File: config.mk
export PLATFORM = ihp-sg13g2
export DESIGN_NAME = pitch_volume_analyser
export DESIGN_NICKNAME = d
export VERILOG_FILES = /design/src/rtl/analyser_pkg.sv /design/src/rtl/abs_sat.sv /design/src/rtl/pitch_volume_analyser.sv
export SDC_FILE = /design/constraint.sdc
export NUM_CORES = 1
export LEC_CHECK = 0
export ABC_AREA = 1
export BUFFER_PORTS_ARGS = -buffer_cell sg13g2_buf_2
export CORE_MARGIN = 25
export CORE_UTILIZATION = 40
export CTS_CLUSTER_SIZE = 5
export DETAILED_ROUTE_END_ITERATION = 10
export GPL_TIMING_DRIVEN = 0
export PLACE_DENSITY_LB_ADDON = 0.15
export SYNTH_ARGS = -nofsm -noshare
export SYNTH_HDL_FRONTEND = slang
export SYNTH_SLANG_ARGS = --single-unit
File: constraint.sdc
create_clock -name clk_50 -period 6.2 [get_ports clk_50]
set_input_delay 0.93 -clock clk_50 [delete_from_list [all_inputs] [get_ports clk_50]]
set_output_delay 0.93 -clock clk_50 [all_outputs]
set_load 0.01 [all_outputs]
File: src/rtl/analyser_pkg.sv
// -----------------------------------------------------------------------------
// analyser_pkg
//   Shared types for the pitch/volume analyser.
//   - pitch_e        : band code reported on the pitch output
//   - classify_pitch : maps a measured period (in samples) onto a pitch band
// -----------------------------------------------------------------------------
package analyser_pkg;

    typedef enum logic [1:0] {
        PITCH_NONE = 2'b00,
        PITCH_LOW  = 2'b10,
        PITCH_MID  = 2'b01,
        PITCH_HIGH = 2'b11
    } pitch_e;

    // Long periods are low notes. A period equal to low_th still counts as MID.
    function automatic pitch_e classify_pitch(input int period,
                                              input int low_th,
                                              input int mid_th);
        if (period > low_th) begin
            return PITCH_LOW;
        end else if (period >= mid_th) begin
            return PITCH_MID;
        end
        return PITCH_HIGH;
    endfunction

endpackage

File: src/rtl/abs_sat.sv
// -----------------------------------------------------------------------------
// abs_sat
//   Combinational saturating absolute value of a two's-complement sample.
//   The most-negative code has no positive counterpart, so it maps to the
//   largest positive value instead of wrapping back to itself.
//   Ports:
//     sample_i [SAMPLE_W] : two's-complement input sample
//     abs_o    [SAMPLE_W] : |sample_i|, saturated to 2^(SAMPLE_W-1)-1
// -----------------------------------------------------------------------------
module abs_sat #(
    parameter int SAMPLE_W = 24
) (
    input  logic [SAMPLE_W-1:0] sample_i,
    output logic [SAMPLE_W-1:0] abs_o
);

    localparam logic [SAMPLE_W-1:0] MOST_NEG = {1'b1, {(SAMPLE_W-1){1'b0}}};
    localparam logic [SAMPLE_W-1:0] MOST_POS = {1'b0, {(SAMPLE_W-1){1'b1}}};

    always_comb begin
        if (sample_i == MOST_NEG) begin
            abs_o = MOST_POS;
        end else if (sample_i[SAMPLE_W-1]) begin
            abs_o = -sample_i;
        end else begin
            abs_o = sample_i;
        end
    end

endmodule

File: src/rtl/pitch_volume_analyser.sv
// -----------------------------------------------------------------------------
// pitch_volume_analyser
//   Audio front-end analyser for one signed PCM channel.
//   Stage 1 captures the sample offered with read_ready; stage 2 updates the
//   zero-crossing period measurement (with hysteresis) and the windowed peak
//   detector, registering all results. Outputs appear two cycles after the
//   sample was offered and hold between strobes.
//   Ports:
//     clk_50      : system clock, rising edge
//     resetn      : synchronous active-low reset
//     left        : signed sample, valid when read_ready=1
//     read_ready  : sample offered this cycle
//     read        : acknowledge, one cycle after each accepted sample
//     pitch       : band code (none/low/mid/high)
//     pitch_valid : one-cycle strobe when pitch/period update
//     period      : last measured period in samples
//     vol         : last window peak >= VOL_TH
//     peak        : last window peak absolute value
//     peak_valid  : one-cycle strobe when vol/peak update
// -----------------------------------------------------------------------------
module pitch_volume_analyser
    import analyser_pkg::*;
#(
    parameter int                  SAMPLE_W = 24,
    parameter int                  CNT_W    = 15,
    parameter int                  HYST     = 0,
    parameter int                  LOW_TH   = 120,
    parameter int                  MID_TH   = 60,
    parameter logic [SAMPLE_W-1:0] VOL_TH   = 24'h00FFFF,
    parameter int                  WIN_LEN  = 800
) (
    input  logic                       clk_50,
    input  logic                       resetn,
    input  logic signed [SAMPLE_W-1:0] left,
    input  logic                       read_ready,
    output logic                       read,
    output logic [1:0]                 pitch,
    output logic                       pitch_valid,
    output logic [CNT_W-1:0]           period,
    output logic                       vol,
    output logic [SAMPLE_W-1:0]        peak,
    output logic                       peak_valid
);

    localparam int               WIN_W    = (WIN_LEN > 2) ? $clog2(WIN_LEN) : 1;
    localparam logic [CNT_W-1:0] CNT_MAX  = '1;
    localparam logic [WIN_W-1:0] WIN_LAST = WIN_W'(WIN_LEN - 1);

    // Capture stage
    logic signed [SAMPLE_W-1:0] left_q;
    logic                       valid_q;

    // Period path
    logic             pos_q, pos_d;
    logic             armed_q, armed_d;
    logic [CNT_W-1:0] cnt_q, cnt_d;
    logic [CNT_W-1:0] period_q, period_d;
    pitch_e           pitch_q, pitch_d;
    logic             pitch_valid_q, pitch_valid_d;

    // Volume path
    logic [SAMPLE_W-1:0] abs_s;
    logic [SAMPLE_W-1:0] win_max;
    logic [SAMPLE_W-1:0] acc_q, acc_d;
    logic [SAMPLE_W-1:0] peak_q, peak_d;
    logic [WIN_W-1:0]    win_q, win_d;
    logic                vol_q, vol_d;
    logic                peak_valid_q, peak_valid_d;

    logic pos_set;
    logic pos_clr;

    abs_sat #(.SAMPLE_W(SAMPLE_W)) u_abs_sat (
        .sample_i (left_q),
        .abs_o    (abs_s)
    );

    // Hysteresis band: at or above +HYST is positive, at or below -HYST-1 is
    // negative, anything in between keeps the previous polarity.
    assign pos_set = (int'(left_q) >= HYST);
    assign pos_clr = (int'(left_q) <= -HYST - 1);

    // Peak including the sample being processed, so the window's last sample
    // takes part in its own window.
    assign win_max = (abs_s > acc_q) ? abs_s : acc_q;

    // NOTE: every variable driven here gets a default first, so no path can
    // leave it unassigned and infer a latch; the strobes default to 0.
    always_comb begin
        pos_d         = pos_q;
        armed_d       = armed_q;
        cnt_d         = cnt_q;
        period_d      = period_q;
        pitch_d       = pitch_q;
        pitch_valid_d = 1'b0;
        acc_d         = acc_q;
        win_d         = win_q;
        peak_d        = peak_q;
        vol_d         = vol_q;
        peak_valid_d  = 1'b0;

        if (valid_q) begin
            if (pos_set) begin
                pos_d = 1'b1;
            end else if (pos_clr) begin
                pos_d = 1'b0;
            end

            if (!pos_q && pos_set) begin
                // Rising crossing; it takes precedence over a coincident timeout.
                cnt_d   = CNT_W'(1);
                armed_d = 1'b1;
                if (armed_q) begin
                    period_d      = cnt_q;
                    pitch_d       = classify_pitch(int'(cnt_q), LOW_TH, MID_TH);
                    pitch_valid_d = 1'b1;
                end
            end else if (cnt_q != CNT_MAX) begin
                cnt_d = cnt_q + CNT_W'(1);
                // Report the timeout only on the sample that reaches saturation;
                // once saturated the counter sticks and stays silent.
                if (cnt_q == CNT_MAX - CNT_W'(1)) begin
                    period_d      = CNT_MAX;
                    pitch_d       = PITCH_NONE;
                    pitch_valid_d = 1'b1;
                    armed_d       = 1'b0;
                end
            end

            if (win_q == WIN_LAST) begin
                peak_d       = win_max;
                vol_d        = (win_max >= VOL_TH);
                peak_valid_d = 1'b1;
                acc_d        = '0;
                win_d        = '0;
            end else begin
                acc_d = win_max;
                win_d = win_q + WIN_W'(1);
            end
        end
    end

    // NOTE: state registers use non-blocking assignments so every register
    // samples its next value from the same pre-edge state.
    always_ff @(posedge clk_50) begin
        if (!resetn) begin
            left_q        <= '0;
            valid_q       <= 1'b0;
            pos_q         <= 1'b0;
            armed_q       <= 1'b0;
            cnt_q         <= '0;
            period_q      <= '0;
            pitch_q       <= PITCH_NONE;
            pitch_valid_q <= 1'b0;
            acc_q         <= '0;
            win_q         <= '0;
            peak_q        <= '0;
            vol_q         <= 1'b0;
            peak_valid_q  <= 1'b0;
        end else begin
            valid_q <= read_ready;
            if (read_ready) begin
                left_q <= left;
            end
            pos_q         <= pos_d;
            armed_q       <= armed_d;
            cnt_q         <= cnt_d;
            period_q      <= period_d;
            pitch_q       <= pitch_d;
            pitch_valid_q <= pitch_valid_d;
            acc_q         <= acc_d;
            win_q         <= win_d;
            peak_q        <= peak_d;
            vol_q         <= vol_d;
            peak_valid_q  <= peak_valid_d;
        end
    end

    assign read        = valid_q;
    assign pitch       = pitch_q;
    assign pitch_valid = pitch_valid_q;
    assign period      = period_q;
    assign vol         = vol_q;
    assign peak        = peak_q;
    assign peak_valid  = peak_valid_q;

endmodule
==> qor.yml, run 1 <==
status:
  run_status: "finished with violations"
  failed_checks: "max-fanout violations"
min_path:
  worst_case_hold_path_end_point: "peak[14]"
  worstHoldPathType: "flip-flop to flip-flop"
  min_delay_path_depth: 2
  hold_path_startpoint: "peak[14]"
setup_path:
  end_kind: "flip-flop"
  ff2ff_path_depth: 32
  worst-endpoint-required_ns: 6.45
  timing.critical_path.from_type: "flip-flop"
  timing_worst_setup_path_type: "flip-flop to flip-flop"
  internal_reg_to_reg_setup_slack_ns: 2.47
  slowest_delay_ns: 0.24
  arrival_ns: 3.98
  timing.rr.start: "left_q[0]"
  crit_path_top_delay_cell: "sg13g2_nand4_1"
  timing.critical_path.mode_cell: "sg13g2_nand2_2"
  r2r-end: "vol"
  critPathMaxFanout: 8
route:
  detailedRoute.firstIterationViolations: 201
  drc_violations: 0
  detailroute.wirelength.metal3_um: 11100
  avgViaCountPerCell: 5.29
  metal4WireLength_um: 441
  ant_nets: 0
  wl_per_instance_um: 22.3
  drt_pre_antenna_iters: 4
  detailed_route_wire_length_um: 25700
  via_count: 6092
  drt-metal2-wl_um: 14200
sta:
  tightestPinTransition_ns: 0.273
  finalHoldViolations: 0
  final_max_slew_viol_count: 0
  hold-worst-slack_ns: 0.287
  worst_slew_margin_rel_pct: 89.1
  setup_tns_ns: 0
  achievable-frequency_mhz: 268
  largest_clock_skew_in_the_final_design_ns: 0.00933
  period_minus_slack_ns: 3.73
  max_fanout_violation_count: 1
  finalSetupViolations: 0
  final_min_period_over_clock_period_pct: 60.2
  setup_repair_after_global_routing_missed_its_margin: "false"
layout:
  area_delta_synth_final_pct: 27.5
  antenna_cells: 0
  final_util_pct: 52.6
  filler_cell_count: 1740
  multi_input_area_um2: 5330
  sequential_cell_area_um2: 5880
  num-nets-final: 1172
  layout-drive-gt1-share_pct: 16.2
  stdcell_area_um2: 15600
global_route:
  first_global_vias: 6334
  first_pass_grt_wire_length_um: 40400
  grt_antenna_before_repair: 0
  global_route.overflow_total: 0
  gr-usage-all-layers_pct: 6.91
  pin_count_of_the_biggest_net_entering_global_routing: 17
cts:
  cts.clk_slew.worst_paths_ns: 0.02
  cts_post_setup_buffers_inserted: 0
  cts.hold.buffers_added: 0
  cts_num_sinks: 120
  cts.path.max_buffers: 3
  ctsResizeCount: 0
  cts-buffers-inserted: 49
  clk-insertion-delay-late_ns: 0.37
  cts_root_buffer: "sg13g2_buf_8"
  cts.htree.levels: 5
  cts_tree: "built"
yosys:
  synth.top_cells.by_area: "sg13g2_dfrbpq_1 48%, sg13g2_nand2_1 8.3%, sg13g2_nor2_1 6.1%"
  library_cell_occupying_the_most_area_in_the_post_synthesis_netlist: "sg13g2_dfrbpq_1"
  syn-cell-area_um2: 12200
  yosysTopAreaCellShare_pct: 48.2
  syn_avg_cell_area_um2: 14.1
  yosysSeqAreaShare_pct: 48.2
  ys_types: 34
  ys_warn_count: 1
  synthesized_instance_count: 863
  synth.ff_latch_count: 120
power:
  p_total_mw: 2.47
  cellPowerDensity_nw_per_um2: 159
  ir_drop_v: 0.00782
  total_leakage_power_nw: 957
placed_design:
  hpwl_um: 20400
  port-buffer-count: 71
  place.gp.congestion: 0.484
  total_placed_instance_area_um2: 14000
die:
  die-height_um: 225
  io_pins: 72
  tap_cells: 0
  chipWidth_um: 225
  core_area_um2: 29600
  floorplan.rows: 45
  starting_utilization_of_the_core_area_pct: 41.3
  die_area_um2: 50500
job:
  drv_cap: 0
[registers in the layout, indices dropped and copies added (netlist names)]
register / cells
acc_q: 24
pitch: 2
pos_q: 1
cnt_q: 15
armed_q: 1
pitch_valid: 1
vol: 1
left_q: 24
peak: 24
period: 15
peak_valid: 1
win_q: 10
read: 1
[kinds of logic after synthesis]
group / after synthesis / share of synthesized area [%]
DFF: 120 / 48.2
buffers and inverters: 145 / 8.05
and+or+nand+nor: 408 / 28.3
xor gates and xnor gates: 22 / 2.62
other: 1 / 0.0595
AOI/OAI and AO/OA: 167 / 12.8
[per-layer routing]
metal	global-route usage, %	part of all wire [%]	vias up
Metal1	-	-	3344
Metal2	17.4	55	2678
Metal3	10.9	43	70
Metal4	0.0257	1.7	0
Metal5	0	0	-
[worst max-delay path: cells and delay by family, from the launching register on]
family,cells,cell delay (ns)
flip-flops,1,0.22
buffers and inverters,5,0.68
AND/OR/NAND/NOR,27,2.70
[power by group]
part	switching (mW)	total [mW]	internal, mW
combinational	0.191	0.298	0.106
sequential	0.0120	1.10	1.09
clock	0.307	1.07	0.767
total	0.510	2.47	1.96
[cells in the mapped netlist, drive strengths merged]
cell type	number
nand2	177
dfrbpq	120
nor2	114
inv	107
o21ai	79
a21oi	66
nor3	44
buf	38
nand3	33
xnor2	21
a22oi	20
nand3b	10
nor2b	10
nand4	6
and2	3
nand2b	3
nor4	3
and3	2
or2	2
a21o	1
a221oi	1
and4	1
tiehi	1
xor2	1
[per-stage QoR]
stage	cells	worst slack [ns]
6_report	1151	2.47
3_5_place_dp	1094	2.51
4_1_cts	1151	2.49
3_3_place_gp	1053	3.01
5_1_grt	1151	2.02
2_1_floorplan	982	3.55
[layout make-up]
| class | instances | area share (%) |
|---|---|---|
| buffer | 38 | 2.55 |
| clock buffer | 49 | 9.67 |
| clock inverter | 8 | 0.280 |
| inverter | 107 | 3.76 |
| multi-input combinational | 597 | 34.3 |
| sequential | 120 | 37.8 |
| tie | 120 | 5.60 |
| timing repair buffer | 112 | 6.05 |
[worst max-delay path by stage]
stage / cells after the start / end / slack, ns / startpoint
finish: 32 / vol / 2.47 / left_q[0]
CTS: 32 / vol / 2.49 / left_q[0]
global placement: 30 / vol / 3.01 / left_q[0]
detailed placement: 32 / vol / 2.51 / left_q[0]
global route: 32 / vol / 2.02 / left_q[0]
floorplan: 30 / vol / 3.55 / left_q[0]
[layout by cell type, fill, tap and decap left out, types with 2 or more instances in the layout]
cell,n
sg13g2_nor2b_2,4
sg13g2_nor2_2,12
sg13g2_dfrbpq_1,120
sg13g2_nor4_1,3
sg13g2_nor2b_1,6
sg13g2_buf_8,37
sg13g2_buf_1,70
sg13g2_and2_1,3
sg13g2_xnor2_1,21
sg13g2_nand3b_1,10
sg13g2_a21oi_1,65
sg13g2_or2_1,2
sg13g2_o21ai_1,79
sg13g2_nand3_1,33
sg13g2_inv_1,114
sg13g2_buf_16,17
sg13g2_buf_2,73
sg13g2_nor2_1,102
sg13g2_nor3_2,2
sg13g2_nand2_2,38
sg13g2_tiehi,120
sg13g2_a22oi_1,20
sg13g2_nand2_1,139
sg13g2_nand4_1,6
sg13g2_buf_4,2
sg13g2_and3_1,2
sg13g2_nor3_1,42
sg13g2_nand2b_1,3
Power figures use the tool's default switching activity.
==> run 2: changes to the inputs <==
--- a/config.mk
+++ b/config.mk
@@ -5,7 +5,7 @@
 export SDC_FILE = /design/constraint.sdc
 export NUM_CORES = 1
 export LEC_CHECK = 0
-export ABC_AREA = 1
+export ABC_AREA = 0
 export BUFFER_PORTS_ARGS = -buffer_cell sg13g2_buf_2
 export CORE_MARGIN = 25
 export CORE_UTILIZATION = 40
==> constraint.sdc (replaced) <==
create_clock -name clk_50 -period 3.4 [get_ports clk_50]
set_input_delay 0.51 -clock clk_50 [delete_from_list [all_inputs] [get_ports clk_50]]
set_output_delay 0.51 -clock clk_50 [all_outputs]
set_load 0.01 [all_outputs]
==> run 2 against run 1 <==
Net effect:
- the run still ends with max-fanout violations unresolved
- synthesized area is 20% higher
- combinational power rose by 83%
- global-route usage up 1.6 points
- sequential cell count unchanged
- synthesized cell count grew 22%
- clock skew rose by 0.015 ns
- power up 82%
- highest routed layer is now Metal5
- largest power group unchanged
- critical path type unchanged
- worst setup slack lost 2.3 ns
==> qor.yml, run 2 <==
sta:
  finalSetupViolations: 0  # unchanged
  largest_clock_skew_in_the_final_design_ns: 0.0241  # +0.0148 ns
  finalHoldViolations: 0  # unchanged
  worst_slew_margin_rel_pct: 81.2  # -7.9 points
  achievable-frequency_mhz: 314  # +17%
  setup_repair_after_global_routing_missed_its_margin: "false"
  fin_ws_ns: 0.212  # -2.26 ns
  final_max_slew_viol_count: 0  # unchanged
  tightestPinTransition_ns: 0.472  # +0.199 ns
  hold-worst-slack_ns: 0.283  # -0.00398 ns
  final_min_period_over_clock_period_pct: 93.8  # +34 points
  period_minus_slack_ns: 3.19  # -0.543 ns
  max_fanout_violation_count: 1  # unchanged
  setup_tns_ns: 0  # unchanged
global_route:
  grt_antenna_before_repair: 0  # unchanged
  pin_count_of_the_biggest_net_entering_global_routing: 17  # unchanged
  gr-usage-all-layers_pct: 8.52  # +1.6 points
  first_pass_grt_wire_length_um: 57600  # +42%
  global_route.overflow_total: 0  # unchanged
  first_global_vias: 8640  # +36%
yosys:
  syn-cell-area_um2: 14700  # +20%
  yosysSeqAreaShare_pct: 40.0  # -8.2 points
  yosysTopAreaCellShare_pct: 40.0  # -8.2 points
  top_cell_types_by_occurrence_after_synthesis: "120 x sg13g2_dfrbpq_1, 105 x sg13g2_nor2_1, 100 x sg13g2_nand2_1"
  ys_types: 34  # unchanged
  synth.top_cells.by_area: "sg13g2_dfrbpq_1 40%, sg13g2_o21ai_1 6.1%, sg13g2_nor2_1 5.2%"
  synth_ff_type: "sg13g2_dfrbpq_1"
  syn_avg_cell_area_um2: 14.0  # -1.2%
  library_cell_occupying_the_most_area_in_the_post_synthesis_netlist: "sg13g2_dfrbpq_1"
  synthesized_instance_count: 1052  # +22%
  ys_warn_count: 1  # unchanged
  yosys.cell_count.top_type: "sg13g2_dfrbpq_1"
  synth.ff_latch_count: 120  # unchanged
route:
  detailed_route_wire_length_um: 37300  # +45%
  drt-metal2-wl_um: 16900  # +19%
  ant_nets: 0  # unchanged
  detailedRoute.firstIterationViolations: 470  # +130%
  metal4WireLength_um: 1320  # +200%
  drt_pre_antenna_iters: 4  # unchanged
  avgViaCountPerCell: 6.01  # +14%
  via_count: 8237  # +35%
  drc_violations: 0  # unchanged
  detailroute.wirelength.metal3_um: 19100  # +72%
  wl_per_instance_um: 27.2  # +22%
min_path:
  min_delay_path_depth: 2  # unchanged
  worstHoldPathType: "flip-flop to flip-flop"
  hold_path_startpoint: "peak[11]"
  worst_case_hold_path_end_point: "peak[11]"
setup_path:
  timing_worst_setup_path_type: "flip-flop to flip-flop"
  r2r-end: "peak[3]"
  slowest_delay_ns: 0.41  # +0.17 ns
  internal_reg_to_reg_setup_slack_ns: 0.21  # -2.26 ns
  arrival_ns: 3.45  # -0.53 ns
  end_kind: "flip-flop"
  ff2ff_path_depth: 19  # -41%
  crit_path_top_delay_cell: "sg13g2_a221oi_1"
  critPathMaxFanout: 8  # unchanged
  timing.rr.start: "left_q[16]"
  path_cells: "buf_2, buf_1, or4_1, nor3_2, buf_8, buf_2, nand3_1, a221oi_1, a221oi_1, and4_2, and2_1, a221oi_1, a21o_2, buf_4, buf_4, buf_8, buf_2, nand4_1, nand3_1"
  worst-endpoint-required_ns: 3.66  # -2.79 ns
  timing.critical_path.from_type: "flip-flop"
power:
  cellPowerDensity_nw_per_um2: 245  # +55%
  total_leakage_power_nw: 1190  # +24%
  ir_drop_v: 0.00568  # -27%
  p_total_mw: 4.49  # +82%
die:
  starting_utilization_of_the_core_area_pct: 40.7  # -0.59 points
  chipWidth_um: 242  # +7.6%
  tap_cells: 0  # unchanged
  core_area_um2: 36100  # +22%
  floorplan.rows: 50  # +11%
  io_pins: 72  # unchanged
  die-height_um: 242  # +7.6%
  die_area_um2: 58400  # +16%
placed_design:
  placement.setup.worst_slack_ns: -0.201  # -2.72 ns
  hpwl_um: 29800  # +46%
  total_placed_instance_area_um2: 16700  # +19%
  port-buffer-count: 69  # -2.8%
  place.gp.congestion: 0.508  # +5.0%
cts:
  cts.path.max_buffers: 3  # unchanged
  cts_root_buffer: "sg13g2_buf_8"
  cts.htree.levels: 5  # unchanged
  cts_tree: "built"
  cts.hold.buffers_added: 0  # unchanged
  cts_num_sinks: 120  # unchanged
  cts.clk_slew.worst_paths_ns: 0.03  # about the same
  cts-buffers-inserted: 49  # unchanged
  clk-insertion-delay-late_ns: 0.38  # about the same
status:
  run_status: "finished with violations"
  failed_checks: "max-fanout violations"
layout:
  num-nets-final: 1392  # +19%
  layout-drive-gt1-share_pct: 12.7  # -3.6 points
  mostFrequentLayoutCell: "sg13g2_buf_1"
  stdcell_area_um2: 18300  # +18%
  area_delta_synth_final_pct: 24.5
  antenna_cells: 0  # unchanged
  most_frequent_cells_in_the_layout: "142 x sg13g2_buf_1, 120 x sg13g2_dfrbpq_1, 120 x sg13g2_tiehi"
  filler_cell_count: 2201  # +26%
job:
  drv_cap: 0  # unchanged
[run 2: changes by cell type after synthesis, moves of 21 or more]
cell             delta
sg13g2_buf_1       +50
sg13g2_nand2_2     -38
sg13g2_nand4_1     +25
sg13g2_nand2_1     -39
sg13g2_nand2b_1    +30
sg13g2_and2_1      +21
sg13g2_buf_2       +22
sg13g2_nand3_1     +27
sg13g2_a221oi_1    +23
sg13g2_inv_1       -65
[run 2: cell type report]
class	count	area (um^2)	area share (%)
Sequential cell	120	5880	32.1
Clock buffer	49	1500	8.22
Clock inverter	8	43.5	0.238
Multi-Input combinational cell	777	7630	41.7
Tie cell	120	871	4.76
Timing Repair Buffer	143	1190	6.49
Inverter	41	223	1.22
Buffer	113	956	5.23
[run 2: cells by family (layout without fill, tap and decap cells)]
group                     after synthesis  count (layout)  share of synthesized area [%]
buffers and inverters                 154             354                           8.01
and+or+nand+nor                       498             498                           31.0
other                                   1             120                         0.0494
xor gates and xnor gates               30              30                           2.96
DFF                                   120             120                           40.0
AOI/OAI and AO/OA                     229             229                           15.5
muxes                                  20              20                           2.47
[run 2: worst max-delay path: cells and delay by family (launching register included)]
family	cells	cell delay [ns]
AOI/OAI and AO/OA	4	0.94
DFF	1	0.16
and+or+nand+nor	7	1.04
buffers and inverters	8	0.93
[run 2: how the worst max path moves through the flow]
| stage | startpoint | endpoint | cells after the start |
|---|---|---|---|
| 4_1_cts | left_q[2] | peak[3] | 24 |
| 3_5_place_dp | left_q[2] | peak[3] | 24 |
| 6_report | left_q[16] | peak[3] | 19 |
| 5_1_grt | left_q[2] | acc_q[12] | 25 |
| 2_1_floorplan | left_q[0] | peak[16] | 19 |
| 3_3_place_gp | left_q[8] | acc_q[11] | 13 |
[run 2: report_power, final]
part	total, mW	switching, mW	internal, mW
logic	0.545	0.333	0.212
registers	1.97	0.0145	1.96
clock network	1.97	0.573	1.40
[run 2: routing by layer]
| metal | part of all wire, % | vias up | track usage [%] |
|---|---|---|---|
| Metal5 | 0.0080 | - | 0 |
| Metal4 | 3.5 | 2 | 0.238 |
| Metal3 | 51 | 185 | 15.7 |
| Metal2 | 45 | 3791 | 18.3 |
| Metal1 | - | 4259 | - |
[run 2: per-stage QoR]
stage / util, % / instances
global route: 50.7 / 1371
global placement: 44.8 / 1240
finish: 50.7 / 1371
CTS: 50.5 / 1367
floorplan: - / 1171
detailed placement: 46.2 / 1310
[run 2: what timing repair did]
| action | CTS | global route |
|---|---|---|
| endpoints found under the setup margin | 17 | 36 |
| endpoints found under the hold margin | 0 | 0 |
| pin swaps | 1 | 2 |
| gates resized for setup | 5 | 6 |
| setup buffers | 0 | 4 |
| gates cloned | 0 | 0 |
==> run 3: changes to the inputs <==
--- a/config.mk
+++ b/config.mk
@@ -7,6 +7,8 @@
 export LEC_CHECK = 0
 export ABC_AREA = 0
 export BUFFER_PORTS_ARGS = -buffer_cell sg13g2_buf_2
+export CELL_PAD_IN_SITES_DETAIL_PLACEMENT = 1
+export CELL_PAD_IN_SITES_GLOBAL_PLACEMENT = 1
 export CORE_MARGIN = 25
 export CORE_UTILIZATION = 40
 export CTS_CLUSTER_SIZE = 5
==> run 3 against run 2 <==
Net effect:
- the run still ends with max-fanout violations unresolved
- largest cell class unchanged
- count of clock-buffer cells in the layout did not move
- clock skew shrank 0.0087 ns
- non-clock buffer count up 2
- hold slack gained 0.0062 ns
- power increased by 0.57%
==> qor.yml, run 3 (synthesis results as in run 2) <==
cts:
  cts.path.max_buffers: 3  # unchanged
  cts.clk_slew.worst_paths_ns: 0.03  # about the same
  cts.htree.levels: 5  # unchanged
  clk-insertion-delay-late_ns: 0.38  # about the same
  cts_num_sinks: 120  # unchanged
  cts-buffers-inserted: 49  # unchanged
  cts_tree: "built"
  cts.hold.buffers_added: 0  # unchanged
  cts_root_buffer: "sg13g2_buf_8"
sta:
  setup_tns_ns: 0  # unchanged
  worst_slew_margin_rel_pct: 78.9  # -2.2 points
  period_minus_slack_ns: 3.18  # -0.0103 ns
  max_fanout_violation_count: 1  # unchanged
  final_min_period_over_clock_period_pct: 93.5  # -0.30 points
  tightestPinTransition_ns: 0.528  # +0.0563 ns
  largest_clock_skew_in_the_final_design_ns: 0.0154  # -0.00869 ns
  final_max_slew_viol_count: 0  # unchanged
  achievable-frequency_mhz: 315  # +0.33%
  finalSetupViolations: 0  # unchanged
  finalHoldViolations: 0  # unchanged
  fin_ws_ns: 0.222  # +0.0103 ns
setup_path:
  worst-endpoint-required_ns: 3.65  # about the same
  timing_worst_setup_path_type: "flip-flop to flip-flop"
  critPathMaxFanout: 8  # unchanged
  arrival_ns: 3.43  # -0.02 ns
  timing.critical_path.from_type: "flip-flop"
  end_kind: "flip-flop"
route:
  drc_violations: 0  # unchanged
  drt_pre_antenna_iters: 4  # unchanged
  detailroute.wirelength.metal3_um: 19800  # +3.8%
  ant_nets: 0  # unchanged
  detailedRoute.firstIterationViolations: 374  # -20%
  avgViaCountPerCell: 6.02  # +0.12%
  metal4WireLength_um: 1200  # -9.2%
  via_count: 8259  # +0.27%
  drt-metal2-wl_um: 19500  # +15%
  wl_per_instance_um: 29.5  # +8.5%
  detailed_route_wire_length_um: 40500  # +8.6%
die:
  io_pins: 72  # unchanged
  core_area_um2: 36100  # unchanged
  chipWidth_um: 242  # unchanged
  tap_cells: 0  # unchanged
  starting_utilization_of_the_core_area_pct: 40.7  # unchanged
  die_area_um2: 58400  # unchanged
  floorplan.rows: 50  # unchanged
  die-height_um: 242  # unchanged
layout:
  most_frequent_cells_in_the_layout: "144 x sg13g2_buf_1, 120 x sg13g2_dfrbpq_1, 120 x sg13g2_tiehi"
  num-nets-final: 1394  # +0.14%
  layout-drive-gt1-share_pct: 13.0  # +0.27 points
  stdcell_area_um2: 18300  # +0.24%
  mostFrequentLayoutCell: "sg13g2_buf_1"
  antenna_cells: 0  # unchanged
  area_delta_synth_final_pct: 24.8
status:
  failed_checks: "max-fanout violations"
  run_status: "finished with violations"
global_route:
  grt_antenna_before_repair: 0  # unchanged
  first_global_vias: 8920  # +3.2%
  first_pass_grt_wire_length_um: 62600  # +8.8%
  global_route.overflow_total: 0  # unchanged
  gr-usage-all-layers_pct: 9.31  # +0.79 points
  pin_count_of_the_biggest_net_entering_global_routing: 17  # unchanged
power:
  cellPowerDensity_nw_per_um2: 246  # +0.33%
  ir_drop_v: 0.00679  # +19%
  total_leakage_power_nw: 1070  # -10%
  p_total_mw: 4.52  # +0.57%
job:
  drv_cap: 0  # unchanged
min_path:
  worstHoldPathType: "flip-flop to flip-flop"
placed_design:
  place.gp.congestion: 0.508  # about the same
  placement.setup.worst_slack_ns: -0.170  # +0.0314 ns
  hpwl_um: 32500  # +9.0%
  total_placed_instance_area_um2: 16700  # unchanged
  port-buffer-count: 69  # unchanged
-- run 3: cell types whose count changed in the layout (fill, tap and decap cells not counted) --
cell | previous run | this run
sg13g2_buf_1 | 142 | 144
sg13g2_nor4_1 | 16 | 14
sg13g2_nor4_2 | 5 | 7
sg13g2_nand2_2 | 0 | 2
sg13g2_nand2_1 | 100 | 98
-- run 3: metrics by stage --
stage	instances	util (%)	hold slack (ns)
after global routing	1373	50.8	0.263
after global placement	1240	44.8	0.278
final	1373	50.8	0.290
after CTS	1370	50.6	0.294
after floorplan	1171	-	0.281
after detailed placement	1310	46.2	0.287
-- run 3: area by class of cell --
cell class | count | area, um^2
Fill cell | 2598 | 17800
Multi-Input combinational cell | 777 | 7660
Sequential cell | 120 | 5880
Clock buffer | 49 | 1500
Timing Repair Buffer | 145 | 1200
Buffer | 113 | 956
Tie cell | 120 | 871
Inverter | 41 | 223
Clock inverter | 8 | 43.5
-- run 3: critical path, stage by stage, from the launching register on --
cell and delay (ns):
sg13g2_dfrbpq_1 0.17, sg13g2_buf_4 0.07, sg13g2_buf_1 0.15, sg13g2_nor4_1 0.17, sg13g2_buf_2 0.13, sg13g2_buf_1 0.19
sg13g2_nand4_1 0.15, sg13g2_buf_1 0.18, sg13g2_o21ai_1 0.21, sg13g2_nor2_1 0.15, sg13g2_xnor2_1 0.17, sg13g2_nor4_1 0.23
sg13g2_and4_1 0.21, sg13g2_or2_1 0.09, sg13g2_a21o_2 0.10, sg13g2_buf_4 0.12, sg13g2_buf_4 0.14, sg13g2_buf_8 0.10
sg13g2_buf_2 0.13, sg13g2_nand4_1 0.13, sg13g2_nand3_1 0.07
-- run 3: what timing repair did --
action,4_1_cts,5_1_grt
endpoints found under the setup margin,16,29
setup buffers,3,3
resized for setup,2,13
pin swaps,2,2
-- run 3: path summary, 6_finish.rpt --
| check | startpoint | end | slack [ns] | cells past startpoint |
|---|---|---|---|---|
| max | left_q[2] | peak[0] | 0.22 | 20 |
| min | peak[4] | peak[4] | 0.29 | 2 |
| max reg2reg | left_q[2] | peak[0] | 0.22 | 20 |
| min reg2reg | peak[4] | peak[4] | 0.29 | 2 |
-- run 3: power by group --
part	internal [mW]	switching (mW)
clock network	1.40	0.582
logic	0.214	0.347
registers	1.96	0.0148
total	3.57	0.944
-- run 3: per-layer routing --
metal   GRT usage, %  vias up  part of all wire, %
Metal5             0        -                 0.14
Metal4         0.238        4                  2.9
Metal1             -     4266                    -
Metal2          21.2     3855                   48
Metal3          16.3      134                   49
